**config.mk**
```make
export PLATFORM = asap7
export DESIGN_NAME = uart_rx_frame_check
export DESIGN_NICKNAME = d
export VERILOG_FILES = /design/src/rtl/uart_rx_frame_check.sv
export SDC_FILE = /design/constraint.sdc
export NUM_CORES = 1
export LEC_CHECK = 0
export BUFFER_PORTS_ARGS = -buffer_cell BUFx3_ASAP7_75t_R
export CAP_MARGIN = 20
export CORE_UTILIZATION = 25
export CORNER = BC
export CTS_CLUSTER_DIAMETER = 30
export CTS_CLUSTER_SIZE = 28
export DETAILED_ROUTE_END_ITERATION = 7
export HOLD_SLACK_MARGIN = 6.0
export PLACE_DENSITY_LB_ADDON = 0.05
export SLEW_MARGIN = 25
export SYNTH_ARGS = -nofsm -noshare
export SYNTH_HDL_FRONTEND = slang
export SYNTH_SLANG_ARGS = --single-unit
export TNS_END_PERCENT = 50
```
**constraint.sdc**
```tcl
# times in ps, capacitances in fF
create_clock -name i_clk -period 200 [get_ports i_clk]
set_input_delay 10 -clock i_clk [delete_from_list [all_inputs] [get_ports i_clk]]
set_output_delay 10 -clock i_clk [all_outputs]
set_load 10 [all_outputs]
```
**src/rtl/uart_rx_frame_check.sv**
```systemverilog
`default_nettype none
// uart_rx_frame_check: oversampled UART receiver with configurable length/parity/stop
// and parity, framing and break detection.
module uart_rx_frame_check #(
    parameter int DATA_W = 9,
    parameter int OS     = 16
) (
    input  logic                           i_clk,
    input  logic                           i_rst_n,
    input  logic                           i_baud,
    input  logic                           i_rx_in,
    input  logic [$clog2(DATA_W+1)-1:0]    i_data_len,
    input  logic [2:0]                     i_parity_sel,
    input  logic                           i_stop2,
    output logic [DATA_W-1:0]              o_data,
    output logic                           o_valid,
    output logic                           o_parity_err,
    output logic                           o_frame_err,
    output logic                           o_break,
    output logic                           o_busy
);

    localparam int LW = $clog2(DATA_W + 1);
    localparam int TW = $clog2(OS);
    localparam logic [TW-1:0] TICK_LAST = TW'(OS - 1);
    localparam logic [TW-1:0] TICK_MID  = TW'(OS / 2 - 1);

    typedef enum logic [2:0] {
        IDLE   = 3'd0,
        START  = 3'd1,
        DATA   = 3'd2,
        PARITY = 3'd3,
        STOP1  = 3'd4,
        STOP2  = 3'd5
    } state_t;

    state_t              state_q;
    logic [TW-1:0]       tick_q;
    logic [LW-1:0]       bit_q;
    logic [LW-1:0]       len_q;
    logic [2:0]          psel_q;
    logic                stop2_q;
    logic [DATA_W-1:0]   shreg_q;
    logic                par_q;
    logic                perr_q;
    logic                ferr_q;
    logic                ones_q;
    logic                armed_q;

    logic [LW-1:0]       w_len;
    logic                w_par_exp;
    logic                w_sample;
    logic                w_end;

    always_comb begin
        w_len = i_data_len;
        if (i_data_len < LW'(5) || i_data_len > LW'(DATA_W))
            w_len = LW'(DATA_W);
    end

    assign w_par_exp = psel_q[1] ? psel_q[0] : (par_q ^ psel_q[0]);
    assign w_sample  = i_baud && (tick_q == TICK_LAST);
    assign w_end     = w_sample && ((state_q == STOP1 && !stop2_q) || state_q == STOP2);

    always_ff @(posedge i_clk or negedge i_rst_n) begin
        if (!i_rst_n) begin
            state_q      <= IDLE;
            tick_q       <= '0;
            bit_q        <= '0;
            len_q        <= '0;
            psel_q       <= '0;
            stop2_q      <= 1'b0;
            shreg_q      <= '0;
            par_q        <= 1'b0;
            perr_q       <= 1'b0;
            ferr_q       <= 1'b0;
            ones_q       <= 1'b0;
            armed_q      <= 1'b0;
            o_data       <= '0;
            o_valid      <= 1'b0;
            o_parity_err <= 1'b0;
            o_frame_err  <= 1'b0;
            o_break      <= 1'b0;
            o_busy       <= 1'b0;
        end else begin
            o_valid <= 1'b0;
            if (i_baud) begin
                if (i_rx_in)
                    armed_q <= 1'b1;
                tick_q <= tick_q + 1'b1;
                case (state_q)
                    IDLE: begin
                        tick_q <= '0;
                        if (!i_rx_in && armed_q) begin
                            state_q <= START;
                            o_busy  <= 1'b1;
                            shreg_q <= '0;
                            par_q   <= 1'b0;
                            perr_q  <= 1'b0;
                            ferr_q  <= 1'b0;
                            ones_q  <= 1'b0;
                            len_q   <= w_len;
                            psel_q  <= i_parity_sel;
                            stop2_q <= i_stop2;
                        end
                    end
                    START: begin
                        if (tick_q == TICK_MID) begin
                            tick_q <= '0;
                            bit_q  <= '0;
                            if (i_rx_in) begin
                                state_q <= IDLE;
                                o_busy  <= 1'b0;
                            end else begin
                                state_q <= DATA;
                            end
                        end
                    end
                    DATA: begin
                        if (w_sample) begin
                            tick_q         <= '0;
                            shreg_q[bit_q] <= i_rx_in;
                            par_q          <= par_q ^ i_rx_in;
                            ones_q         <= ones_q | i_rx_in;
                            bit_q          <= bit_q + 1'b1;
                            if (bit_q == len_q - 1'b1)
                                state_q <= psel_q[2] ? PARITY : STOP1;
                        end
                    end
                    PARITY: begin
                        if (w_sample) begin
                            tick_q  <= '0;
                            perr_q  <= (i_rx_in != w_par_exp);
                            ones_q  <= ones_q | i_rx_in;
                            state_q <= STOP1;
                        end
                    end
                    STOP1: begin
                        if (w_sample && stop2_q) begin
                            tick_q  <= '0;
                            ferr_q  <= ferr_q | ~i_rx_in;
                            ones_q  <= ones_q | i_rx_in;
                            state_q <= STOP2;
                        end
                    end
                    default: ;
                endcase

                // Last stop sample: publish results; a low line must go high before re-arming.
                if (w_end) begin
                    tick_q       <= '0;
                    state_q      <= IDLE;
                    o_busy       <= 1'b0;
                    o_valid      <= 1'b1;
                    o_data       <= shreg_q;
                    o_parity_err <= perr_q;
                    o_frame_err  <= ferr_q | ~i_rx_in;
                    o_break      <= ~(ones_q | i_rx_in);
                    armed_q      <= i_rx_in;
                end
            end
        end
    end

endmodule
`default_nettype wire
```
==> out/qor.log, run 1 <==
[place] Setup Slack @ Placement -0.951 ps
[layout] number of filler instances in the final layout 742
[layout] final-stage net count 414
[die] area inside the core boundary 151 um^2
[worst_setup_path] worst r2r dst state_q[2]
[timing] final worst path period need 203 ps
[worst_setup_path] WP data required 233 ps
[job] Max-Cap Viols 0
[worst_setup_path] logic depth of the worst path, buffers included 8
[clocking] number of sinks on the clock net 47
[timing] maximum clock skew at final layout 2.67 ps
[worst_setup_path] critical path class register to register
[logic_synthesis] leading area contributor after synthesis DFFASRHQNx1_ASAP7_75t_R
[drt] number of remaining DRC errors 0
[timing] RSZ-0062 raised after global routing true
[drt] Routed WL per cell 1.62 um
[logic_synthesis] Synth Area per Inst 0.143 um^2
[global_route] total grt overflow 0
[global_route] global-route wire length before repair 1300 um
[logic_synthesis] Post-Synthesis Cell Area 38.8 um^2
[worst_setup_path] FF-to-FF path depth 8
[timing] final setup TNS -11.0 ps
[place] dpl cells 454
[layout] area delta synth->final 31.7%
[place] sum of net half-perimeters after detailed placement 575 um
[timing] number of endpoints failing setup at the final stage 6
[run_status] violated checks negative setup slack
[drt] total vias in the final route 2,789
[worst_setup_path] Max Fanout on Critical Path 6
[timing] number of pins exceeding their max-slew limit in the final report 0
[layout] most common cell after layout, fill and taps aside BUFx3_ASAP7_75t_R
[worst_setup_path] timing startpoint of the critical path tick_q[0]
[drt] wire length reported by the detailed router 799 um
[clocking] TritonCTS Buffers 5
[drt] DR pass1 iterations 4
[logic_synthesis] portion of synthesized cell area occupied by the leading cell type 45.9%
[worst_setup_path] slowest stage cell on the critical path DFFASRHQNx1_ASAP7_75t_R
[timing] headroom to the max-slew limit 48.4%
[clocking] clock transition at the register clock pins on the worst setup and hold paths after CTS 21 ps
[die] DIE AREA 209 um^2
[timing] period utilisation layout 102%
[die] number of core rows 45
[clocking] clk buf depth 2
[drt] number of vias per cell 5.66
[die] boundary pin count 26
[worst_setup_path] reg2reg setup slack -3 ps
[clocking] source-to-sink clock delay at the later pin of the worst-skew pair 45 ps
[run_status] result of the run finished with violations
[global_route] pin count of the biggest net entering global routing 48
[layout] Antenna diodes 0
[layout] top library cells by usage in the layout, fill and taps aside 59 x BUFx3_ASAP7_75t_R, 47 x DFFASRHQNx1_ASAP7_75t_R, 47 x TIEHIx1_ASAP7_75t_R
[logic_synthesis] main area contributors after synthesis DFFASRHQNx1_ASAP7_75t_R 46%, AO21x1_ASAP7_75t_R 8.8%, OA21x2_ASAP7_75t_R 5.0%
[worst_setup_path] CP cell instances NOR3x2, AND3x4, AND3x4, NAND2x2, INVx3, OR3x1, NAND2x2, OA22x2
[layout] Finished Layout Cells 493
[power_and_ir_drop] Lkg Pwr 28.6 nW
[timing] Worst Tran Pin Value 165 ps
[clocking] root buffer selected by CTS BUFx4_ASAP7_75t_R
[logic_synthesis] Synth Warn # 1
[worst_setup_path] CP startpoint kind register
[logic_synthesis] library cells used by synthesis 33
[timing] final hold violation count 0
[global_route] total global-route track usage 4.95%
[global_route] via count of the first global-routing pass 2,556
[logic_synthesis] number of standard cells after synthesis 272
[timing] highest clock rate 4.92 GHz
[die] starting density of the core 25.7%
[logic_synthesis] post-synthesis register bit count 47
[layout] fraction of layout cells with a size suffix above 1 39.7%
[power_and_ir_drop] worst-case vdd ir drop 5.21 mV
[timing] post-route worst setup slack -3.30 ps
[drt] count of nets left with antenna violations after detail routing 0
[worst_setup_path] count of buffering cells on the critical path with inverters included 1
[worst_setup_path] family of cells with the greatest summed delay on the critical path simple AND/OR/NAND/NOR gates
[worst_setup_path] launching point of the worst reg2reg path tick_q[0]
[place] final RePlAce weighted congestion 0.518
[worst_setup_path] arrival time of the worst setup path 236 ps
[clocking] number of H-tree levels 2
[die] height of the die 14.5 um
[worst_setup_path] Setup crit end kind register
[worst_setup_path] maximum cell stage delay along the critical path 55 ps
[min_path] class of the tightest hold or removal check primary input to register
[worst_setup_path] worst setup path endpoint state_q[2]
[die] DIE WIDTH 14.5 um
[power_and_ir_drop] pwr/cell area 35,500 nW/um^2
[clocking] CTS tree built
[logic_synthesis] proportion of synthesized chip area in sequential cells 45.9%
[place] number of port buffers 25
[drt] initial detailed-routing violation count 47
[cells in the mapped netlist (all sizes together)]
master and number:
INV 37, DFFASRHQN 47, OA22 1, AOI22 1, XNOR2 7, OR2 1, OAI21 4, AND5 1
TIEHI 1, NAND2 22, AO21 39, NOR2 8, BUF 12, AND3 20, OA211 3, OAI22 1
OA21 19, AOI21 14, AO32 3, OA221 3, NOR3 2, XOR2 2, OR3 8, AND2 15
AND4 1
[sequential cells by signal (all words and copies together) (netlist names), 3 cells and up]
register and cells:
shreg_q 9, psel_q 3, o_data 9, state_q 3, tick_q 4, bit_q 4
len_q 4
[cells by family after synthesis]
kind of cell	synth area share, %
other	0.113
AOI/OAI and AO/OA	23.9
xor gates and xnor gates	3.72
DFF	45.9
buffers and inverters	7.11
and+or+nand+nor	19.2
[repair_timing]
action / CTS / global route
endpoints found under the setup margin: 10 / 25
pin swaps: 1 / 7
setup buffers: 1 / 4
cloned: 0 / 0
hold buffers: 26 / 0
hold endpoints to repair: 72 / 0
gates resized for setup: 0 / 9
[power by group]
| group | internal (mW) | switching [mW] | total (mW) |
|---|---|---|---|
| sequential | 0.520 | 0.114 | 0.634 |
| combinational | 0.487 | 0.495 | 0.982 |
| clock | 0.0690 | 0.128 | 0.197 |
[per-stage QoR]
stage / hold slack (ps) / cell area (um^2) / utilization (%) / power [mW]
2_1_floorplan: -6.90 / 40.9 / - / 1.39
3_3_place_gp: 23.8 / 47.5 / 31.5 / 1.60
3_5_place_dp: 24.1 / 47.5 / 31.5 / 1.60
4_1_cts: 7.74 / 50.2 / 33.3 / 1.82
5_1_grt: 6.82 / 51.1 / 33.8 / 1.89
6_report: 9.65 / 51.1 / 33.8 / 1.81
[routing by layer]
layer	vias to the layer above	GRT usage [%]	wire (um)
M7	-	0	0
M6	0	0	0
M5	0	1.34	15
M4	12	1.98	44
M3	79	9.10	361
M2	1580	11.9	377
M1	1118	-	-
[cell type report]
type / count / area (um^2) / area share [%]
inverters: 37 / 1.66 / 3.26
clock inverters: 3 / 0.233 / 0.457
well taps: 90 / 2.62 / 5.14
repair buffers: 89 / 7.73 / 15.1
multi-input cells: 175 / 18.4 / 36.1
clock buffers: 5 / 0.510 / 0.999
flip-flops and latches: 47 / 17.8 / 34.9
tie cells: 47 / 2.06 / 4.03
[worst register-to-register path, stage by stage (launching register included)]
cell	delay, ps
DFFASRHQNx1_ASAP7_75t_R	55
NOR3x2_ASAP7_75t_R	14
AND3x4_ASAP7_75t_R	25
AND3x4_ASAP7_75t_R	19
NAND2x2_ASAP7_75t_R	11
INVx3_ASAP7_75t_R	10
OR3x1_ASAP7_75t_R	28
NAND2x2_ASAP7_75t_R	12
OA22x2_ASAP7_75t_R	17
[worst min-delay path by stage]
stage,end,startpoint,cells after the start,slack (ps)
finish,psel_q[2],i_parity_sel[2],5,10
detailed placement,psel_q[1],i_parity_sel[1],2,24
floorplan,armed_q,i_rst_n,0,-7
CTS,psel_q[0],i_parity_sel[0],5,8
global placement,psel_q[0],i_parity_sel[0],2,24
global route,psel_q[2],i_parity_sel[2],5,7
No activity file was read; power rests on OpenSTA's default activity.
==> run 2: changes to the inputs <==
--- a/config.mk
+++ b/config.mk
@@ -13,9 +13,9 @@
 export CTS_CLUSTER_SIZE = 28
 export DETAILED_ROUTE_END_ITERATION = 7
 export HOLD_SLACK_MARGIN = 6.0
-export PLACE_DENSITY_LB_ADDON = 0.05
+export PLACE_DENSITY_LB_ADDON = 0.12
 export SLEW_MARGIN = 25
 export SYNTH_ARGS = -nofsm -noshare
 export SYNTH_HDL_FRONTEND = slang
 export SYNTH_SLANG_ARGS = --single-unit
-export TNS_END_PERCENT = 50
+export TNS_END_PERCENT = 30
==> run 2 against run 1 <==
Effect of this change: the flow still finishes with violations (negative setup slack); combinational power hardly changed; global-route usage is 0.26 points lower; utilization is 0.24 points lower; via count is 2.7% lower; non-clock buffer count is 6 lower; sequential power is 0.6% lower; critical path type unchanged; highest routed layer unchanged.
==> out/qor.log, run 2 (synthesized netlist as in run 1, its figures left out) <==
[run_status] result of the run finished with violations
[run_status] violated checks negative setup slack
[place] number of port buffers 25 [unchanged]
[drt] number of vias per cell 5.57 [-1.5%]
[worst_setup_path] FF-to-FF path depth 8 [unchanged]
[drt] Highest Signal Layer M5
[timing] number of endpoints failing setup at the final stage 6 [unchanged]
[timing] period utilisation layout 102% [about the same]
[drt] sum of routed wire segments on M2 356 um [-5.6%]
[die] starting density of the core 25.7% [unchanged]
[worst_setup_path] WP data required 232 ps [about the same]
[worst_setup_path] reg2reg setup slack -3 ps [about the same]
[die] number of core rows 45 [unchanged]
[drt] initial detailed-routing violation count 51 [+8.5%]
[global_route] global-route wire length before repair 1240 um [-4.0%]
[timing] number of pins exceeding their max-slew limit in the final report 0 [unchanged]
[layout] fin util 33.6% [-0.24 points]
[place] Setup Slack @ Placement -0.741 ps [+0.210 ps]
[clocking] source-to-sink clock delay at the later pin of the worst-skew pair 44 ps [about the same]
[global_route] pin count of the biggest net entering global routing 48 [unchanged]
[worst_setup_path] worst r2r dst state_q[2]
[die] DIE WIDTH 14.5 um [unchanged]
[clocking] clk buf depth 2 [unchanged]
[die] DIE AREA 209 um^2 [unchanged]
[layout] final-stage net count 408 [-1.4%]
[timing] RSZ-0062 raised after global routing true
[worst_setup_path] count of buffering cells on the critical path with inverters included 1 [unchanged]
[layout] most common cell after layout, fill and taps aside BUFx3_ASAP7_75t_R
[power_and_ir_drop] post-layout total power 1.83 mW [+1.2%]
[drt] M4 wire length 43 um [-2.3%]
[worst_setup_path] launching point of the worst reg2reg path tick_q[1]
[global_route] total global-route track usage 4.69% [-0.26 points]
[layout] Antenna diodes 0 [unchanged]
[job] Max-Cap Viols 0 [unchanged]
[worst_setup_path] Max Fanout on Critical Path 6 [unchanged]
[drt] count of nets left with antenna violations after detail routing 0 [unchanged]
[clocking] clock transition at the register clock pins on the worst setup and hold paths after CTS 21 ps [about the same]
[clocking] number of sinks on the clock net 47 [unchanged]
[timing] post-route worst setup slack -3.42 ps [-0.122 ps]
[die] height of the die 14.5 um [unchanged]
[worst_setup_path] critical path class register to register
[worst_setup_path] worst setup path endpoint state_q[2]
[timing] headroom to the max-slew limit 51.4% [+3.0 points]
[global_route] via count of the first global-routing pass 2,545 [-0.43%]
[worst_setup_path] CP cell instances NOR3x2, AND3x4, AND3x4, NAND2x2, INVx3, OR3x1, NAND2x2, OA22x2
[worst_setup_path] timing startpoint of the critical path tick_q[1]
[clocking] CTS tree built
[timing] maximum clock skew at final layout 2.50 ps [-0.170 ps]
[layout] number of filler instances in the final layout 735 [-0.94%]
[power_and_ir_drop] pwr/cell area 36,200 nW/um^2 [+1.9%]
[timing] final worst path period need 203 ps [+0.122 ps]
[drt] wire length reported by the detailed router 754 um [-5.6%]
[clocking] number of H-tree levels 2 [unchanged]
[place] final RePlAce weighted congestion 0.523 [+1.1%]
[worst_setup_path] arrival time of the worst setup path 235 ps [about the same]
[die] boundary pin count 26 [unchanged]
[layout] sequential cell area 17.8 um^2 [unchanged]
[global_route] total grt overflow 0 [unchanged]
[drt] number of remaining DRC errors 0 [unchanged]
[timing] Worst Tran Pin Value 155 ps [-9.70 ps]
[layout] footprint of the multi-input gates 18.4 um^2 [unchanged]
[worst_setup_path] family of cells with the greatest summed delay on the critical path simple AND/OR/NAND/NOR gates
[power_and_ir_drop] Lkg Pwr 28.0 nW [-1.9%]
[drt] Routed WL per cell 1.55 um [-4.5%]
[layout] largest registers in the final layout o_data (9), shreg_q (9)
[place] sum of net half-perimeters after detailed placement 553 um [-3.7%]
[worst_setup_path] logic depth of the worst path, buffers included 8 [unchanged]
[timing] highest clock rate 4.92 GHz [about the same]
[drt] total vias in the final route 2,715 [-2.7%]
[drt] DR pass1 iterations 3 [-1]
[clocking] root buffer selected by CTS BUFx4_ASAP7_75t_R
[min_path] class of the tightest hold or removal check primary input to register
[worst_setup_path] maximum cell stage delay along the critical path 55 ps [about the same]
[layout] area delta synth->final 30.7%
[worst_setup_path] CP startpoint kind register
[power_and_ir_drop] worst-case vdd ir drop 6.31 mV [+21%]
[layout] top library cells by usage in the layout, fill and taps aside 50 x BUFx3_ASAP7_75t_R, 47 x DFFASRHQNx1_ASAP7_75t_R, 47 x TIEHIx1_ASAP7_75t_R
[place] cell area after placement 47.2 um^2 [-0.67%]
[drt] M3 Routed Length 334 um [-7.5%]
[layout] fraction of layout cells with a size suffix above 1 38.8% [-0.91 points]
[worst_setup_path] Setup crit end kind register
[worst_setup_path] slowest stage cell on the critical path DFFASRHQNx1_ASAP7_75t_R
[clocking] TritonCTS Buffers 5 [unchanged]
[timing] final hold violation count 0 [unchanged]
[layout] Non-Filler Cell Area, Final 50.7 um^2 [-0.71%]
[die] area inside the core boundary 151 um^2 [unchanged]
## run 2: worst min-delay path by stage
stage,cells past startpoint,endpoint,from
2_1_floorplan,0,armed_q,i_rst_n
3_3_place_gp,2,psel_q[0],i_parity_sel[0]
3_5_place_dp,2,psel_q[0],i_parity_sel[0]
4_1_cts,5,stop2_q,i_stop2
5_1_grt,5,psel_q[1],i_parity_sel[1]
6_report,5,stop2_q,i_stop2
## run 2: area by class of cell
class                   instances  area share (%)
repair buffers                 83            14.2
multi-input cells             175            36.4
clock buffers                   6            1.47
flip-flops and latches         47            35.1
inverters                      37            3.28
tie cells                      47            4.06
clock inverters                 2           0.345
well taps                      90            5.18
## run 2: per-stage QoR
stage | cells | hold slack [ps] | setup TNS (ps)
finish | 487 | 10.2 | -10.3
global route | 487 | 8.22 | -84.3
CTS | 485 | 8.49 | -4.31
floorplan | 318 | -6.90 | -37.9
global placement | 449 | 23.9 | -1.12
detailed placement | 449 | 24.0 | -1.40
## run 2: worst reg2reg max path: cells and delay by family (launching register included)
kind,cells,stage delay [ps]
simple gates,6,109
flops,1,55
compound gates,1,17
buf+inv,1,10
## run 2: layer usage
layer,vias to the layer above,global-route usage [%]
M3,75,8.59
M2,1523,11.3
M5,0,1.75
M7,-,0
M1,1106,-
M6,0,0
M4,11,1.38
## run 2: where the power goes
group	internal [mW]	total (mW)	switching, mW	leakage [nW]
sequential	0.520	0.630	0.110	5.32
combinational	0.483	0.979	0.496	22.0
clock	0.101	0.225	0.124	0.739
total	1.10	1.83	0.730	28.0
## run 2: what timing repair did
| action | in CTS | in global routing |
|---|---|---|
| hold endpoints to repair | 70 | 0 |
| setup buffers | 1 | 2 |
| endpoints found under the setup margin | 13 | 27 |
| resized for setup | 5 | 3 |
| pin swaps | 9 | 1 |
| hold buffers | 27 | 0 |
==> run 3: changes to the inputs <==
--- a/config.mk
+++ b/config.mk
@@ -7,9 +7,11 @@
 export LEC_CHECK = 0
 export BUFFER_PORTS_ARGS = -buffer_cell BUFx3_ASAP7_75t_R
 export CAP_MARGIN = 20
+export CELL_PAD_IN_SITES_DETAIL_PLACEMENT = 0
+export CELL_PAD_IN_SITES_GLOBAL_PLACEMENT = 1
 export CORE_UTILIZATION = 25
 export CORNER = BC
-export CTS_CLUSTER_DIAMETER = 30
+export CTS_CLUSTER_DIAMETER = 8
 export CTS_CLUSTER_SIZE = 28
 export DETAILED_ROUTE_END_ITERATION = 7
 export HOLD_SLACK_MARGIN = 6.0
==> run 3 against run 2 <==
Effect of this change: the flow still finishes with violations (negative setup slack); sequential share of layout area up 0.061 points; critical path depth fell by 1; global-route usage increased by 0.16 points; clock skew rose by 1.3 ps; maximum frequency shrank 0.11%; clock-buffer cell count stayed put; cell count is 0.41% higher; critical path type unchanged; largest cell class unchanged; largest power group unchanged; highest routed layer unchanged.
==> out/qor.log, run 3 (synthesized netlist as in run 1, its figures left out) <==
[layout] footprint of the multi-input gates 18.3 um^2 [-0.63%]
[place] number of port buffers 25 [unchanged]
[die] number of core rows 45 [unchanged]
[clocking] source-to-sink clock delay at the later pin of the worst-skew pair 47 ps [+3 ps]
[drt] Routed WL per cell 1.60 um [+3.4%]
[clocking] TritonCTS Buffers 5 [unchanged]
[die] DIE AREA 209 um^2 [unchanged]
[power_and_ir_drop] worst-case vdd ir drop 6.60 mV [+4.5%]
[layout] fraction of layout cells with a size suffix above 1 38.8% [+0.056 points]
[die] area inside the core boundary 151 um^2 [unchanged]
[drt] DR pass1 iterations 3 [unchanged]
[min_path] class of the tightest hold or removal check primary input to register
[global_route] total grt overflow 0 [unchanged]
[timing] final setup TNS -14.0 ps [-3.64 ps]
[worst_setup_path] WP data required 233 ps [about the same]
[clocking] root buffer selected by CTS BUFx4_ASAP7_75t_R
[timing] number of pins exceeding their max-slew limit in the final report 0 [unchanged]
[layout] number of filler instances in the final layout 743 [+1.1%]
[layout] largest registers in the final layout o_data (9), shreg_q (9)
[global_route] via count of the first global-routing pass 2,486 [-2.3%]
[clocking] CTS tree built
[clocking] number of sinks on the clock net 47 [unchanged]
[drt] initial detailed-routing violation count 56 [+9.8%]
[clocking] number of H-tree levels 2 [unchanged]
[timing] period utilisation layout 102% [+0.11 points]
[run_status] violated checks negative setup slack
[die] height of the die 14.5 um [unchanged]
[layout] fin util 33.5% [-0.058 points]
[power_and_ir_drop] pwr/cell area 36,300 nW/um^2 [+0.49%]
[drt] count of nets left with antenna violations after detail routing 0 [unchanged]
[run_status] result of the run finished with violations
[place] sum of net half-perimeters after detailed placement 563 um [+1.8%]
[worst_setup_path] Max Fanout on Critical Path 4 [-2]
[timing] post-route worst setup slack -3.65 ps [-0.225 ps]
[worst_setup_path] Setup crit end kind register
[place] Setup Slack @ Placement -2.26 ps [-1.52 ps]
[die] starting density of the core 25.7% [unchanged]
[timing] highest clock rate 4.91 GHz [-0.11%]
[timing] number of endpoints failing setup at the final stage 7 [+1]
[drt] total vias in the final route 2,762 [+1.7%]
[worst_setup_path] CP startpoint kind register
[layout] area delta synth->final 30.5%
[die] boundary pin count 26 [unchanged]
[drt] number of remaining DRC errors 0 [unchanged]
[clocking] clk buf depth 2 [unchanged]
[layout] most common cell after layout, fill and taps aside BUFx3_ASAP7_75t_R
[layout] sequential cell area 17.8 um^2 [unchanged]
[layout] final-stage net count 410 [+0.49%]
[place] final RePlAce weighted congestion 0.521 [-0.52%]
[timing] headroom to the max-slew limit 50.3% [-1.1 points]
[worst_setup_path] critical path class register to register
[timing] final worst path period need 204 ps [+0.225 ps]
[worst_setup_path] arrival time of the worst setup path 236 ps [about the same]
[global_route] pin count of the biggest net entering global routing 48 [unchanged]
[global_route] global-route wire length before repair 1280 um [+3.1%]
[layout] Finished Layout Cells 489 [+0.41%]
[power_and_ir_drop] Lkg Pwr 27.8 nW [-0.74%]
[place] dpl cells 453 [+0.89%]
[die] DIE WIDTH 14.5 um [unchanged]
[timing] RSZ-0062 raised after global routing true
[layout] top library cells by usage in the layout, fill and taps aside 55 x BUFx3_ASAP7_75t_R, 47 x DFFASRHQNx1_ASAP7_75t_R, 47 x TIEHIx1_ASAP7_75t_R
[drt] number of vias per cell 5.65 [+1.3%]
[clocking] clock transition at the register clock pins on the worst setup and hold paths after CTS 21 ps [about the same]
[timing] Worst Tran Pin Value 159 ps [+3.53 ps]
[job] Max-Cap Viols 0 [unchanged]
[drt] wire length reported by the detailed router 783 um [+3.8%]
[global_route] total global-route track usage 4.85% [+0.16 points]
[layout] Antenna diodes 0 [unchanged]
[timing] final hold violation count 0 [unchanged]
[timing] maximum clock skew at final layout 3.85 ps [+1.35 ps]
[run 3: layer usage]
metal	global-route usage, %	vias up	routed length, um
M1	-	1110	-
M2	11.7	1569	367
M3	8.91	68	356
M4	1.81	15	42
M5	1.39	0	16
M6	0	0	0
M7	0	-	0
[run 3: final timing paths]
kind,startpoint,endpoint,slack [ps],cells past startpoint
max,tick_q[2],state_q[0],-4,7
min,i_parity_sel[0],psel_q[0],9,5
max reg2reg,tick_q[2],state_q[0],-4,7
min reg2reg,o_frame_err,o_frame_err,40,1
max in group asynchronous,i_rst_n,bit_q[1],154,3
min in group asynchronous,i_rst_n,o_busy,16,3
[run 3: layout make-up]
class	instances	share of cell area [%]
Timing Repair Buffer	85	14.3
Tap cell	90	5.19
Sequential cell	47	35.2
Clock inverter	2	0.375
Tie cell	47	4.06
Inverter	37	3.28
Multi-Input combinational cell	175	36.2
Clock buffer	6	1.35
[run 3: worst max-delay path: stages, from the launching register on]
cell and delay (ps):
DFFASRHQNx1_ASAP7_75t_R 53, NOR3x2_ASAP7_75t_R 17, BUFx3_ASAP7_75t_R 18, AO21x1_ASAP7_75t_R 16, OA221x2_ASAP7_75t_R 23, OA221x2_ASAP7_75t_R 33
OA221x2_ASAP7_75t_R 22, AOI21x1_ASAP7_75t_R 9
[run 3: per-stage QoR]
step	cell area [um^2]	hold WS, ps	power (mW)
after floorplan	40.9	-6.90	1.39
after global placement	47.4	23.9	1.60
after detailed placement	47.4	24.0	1.60
after CTS	50.4	8.16	1.85
after global routing	50.6	7.34	1.91
final	50.6	9.28	1.84
[run 3: where the power goes]
part	total (mW)	internal, mW	switching [mW]	leakage (nW)
Sequential	0.626	0.520	0.106	5.32
Combinational	0.995	0.492	0.503	21.8
Clock	0.219	0.0901	0.129	0.680
Total	1.84	1.10	0.738	27.8
[run 3: what timing repair did]
item                       in CTS  in global routing
resized for setup               2                  2
setup endpoints to repair      12                 20
hold buffers                   26                  0
hold endpoints to repair       72                  0
pin swaps                       1                  2
setup buffers                   1                  1
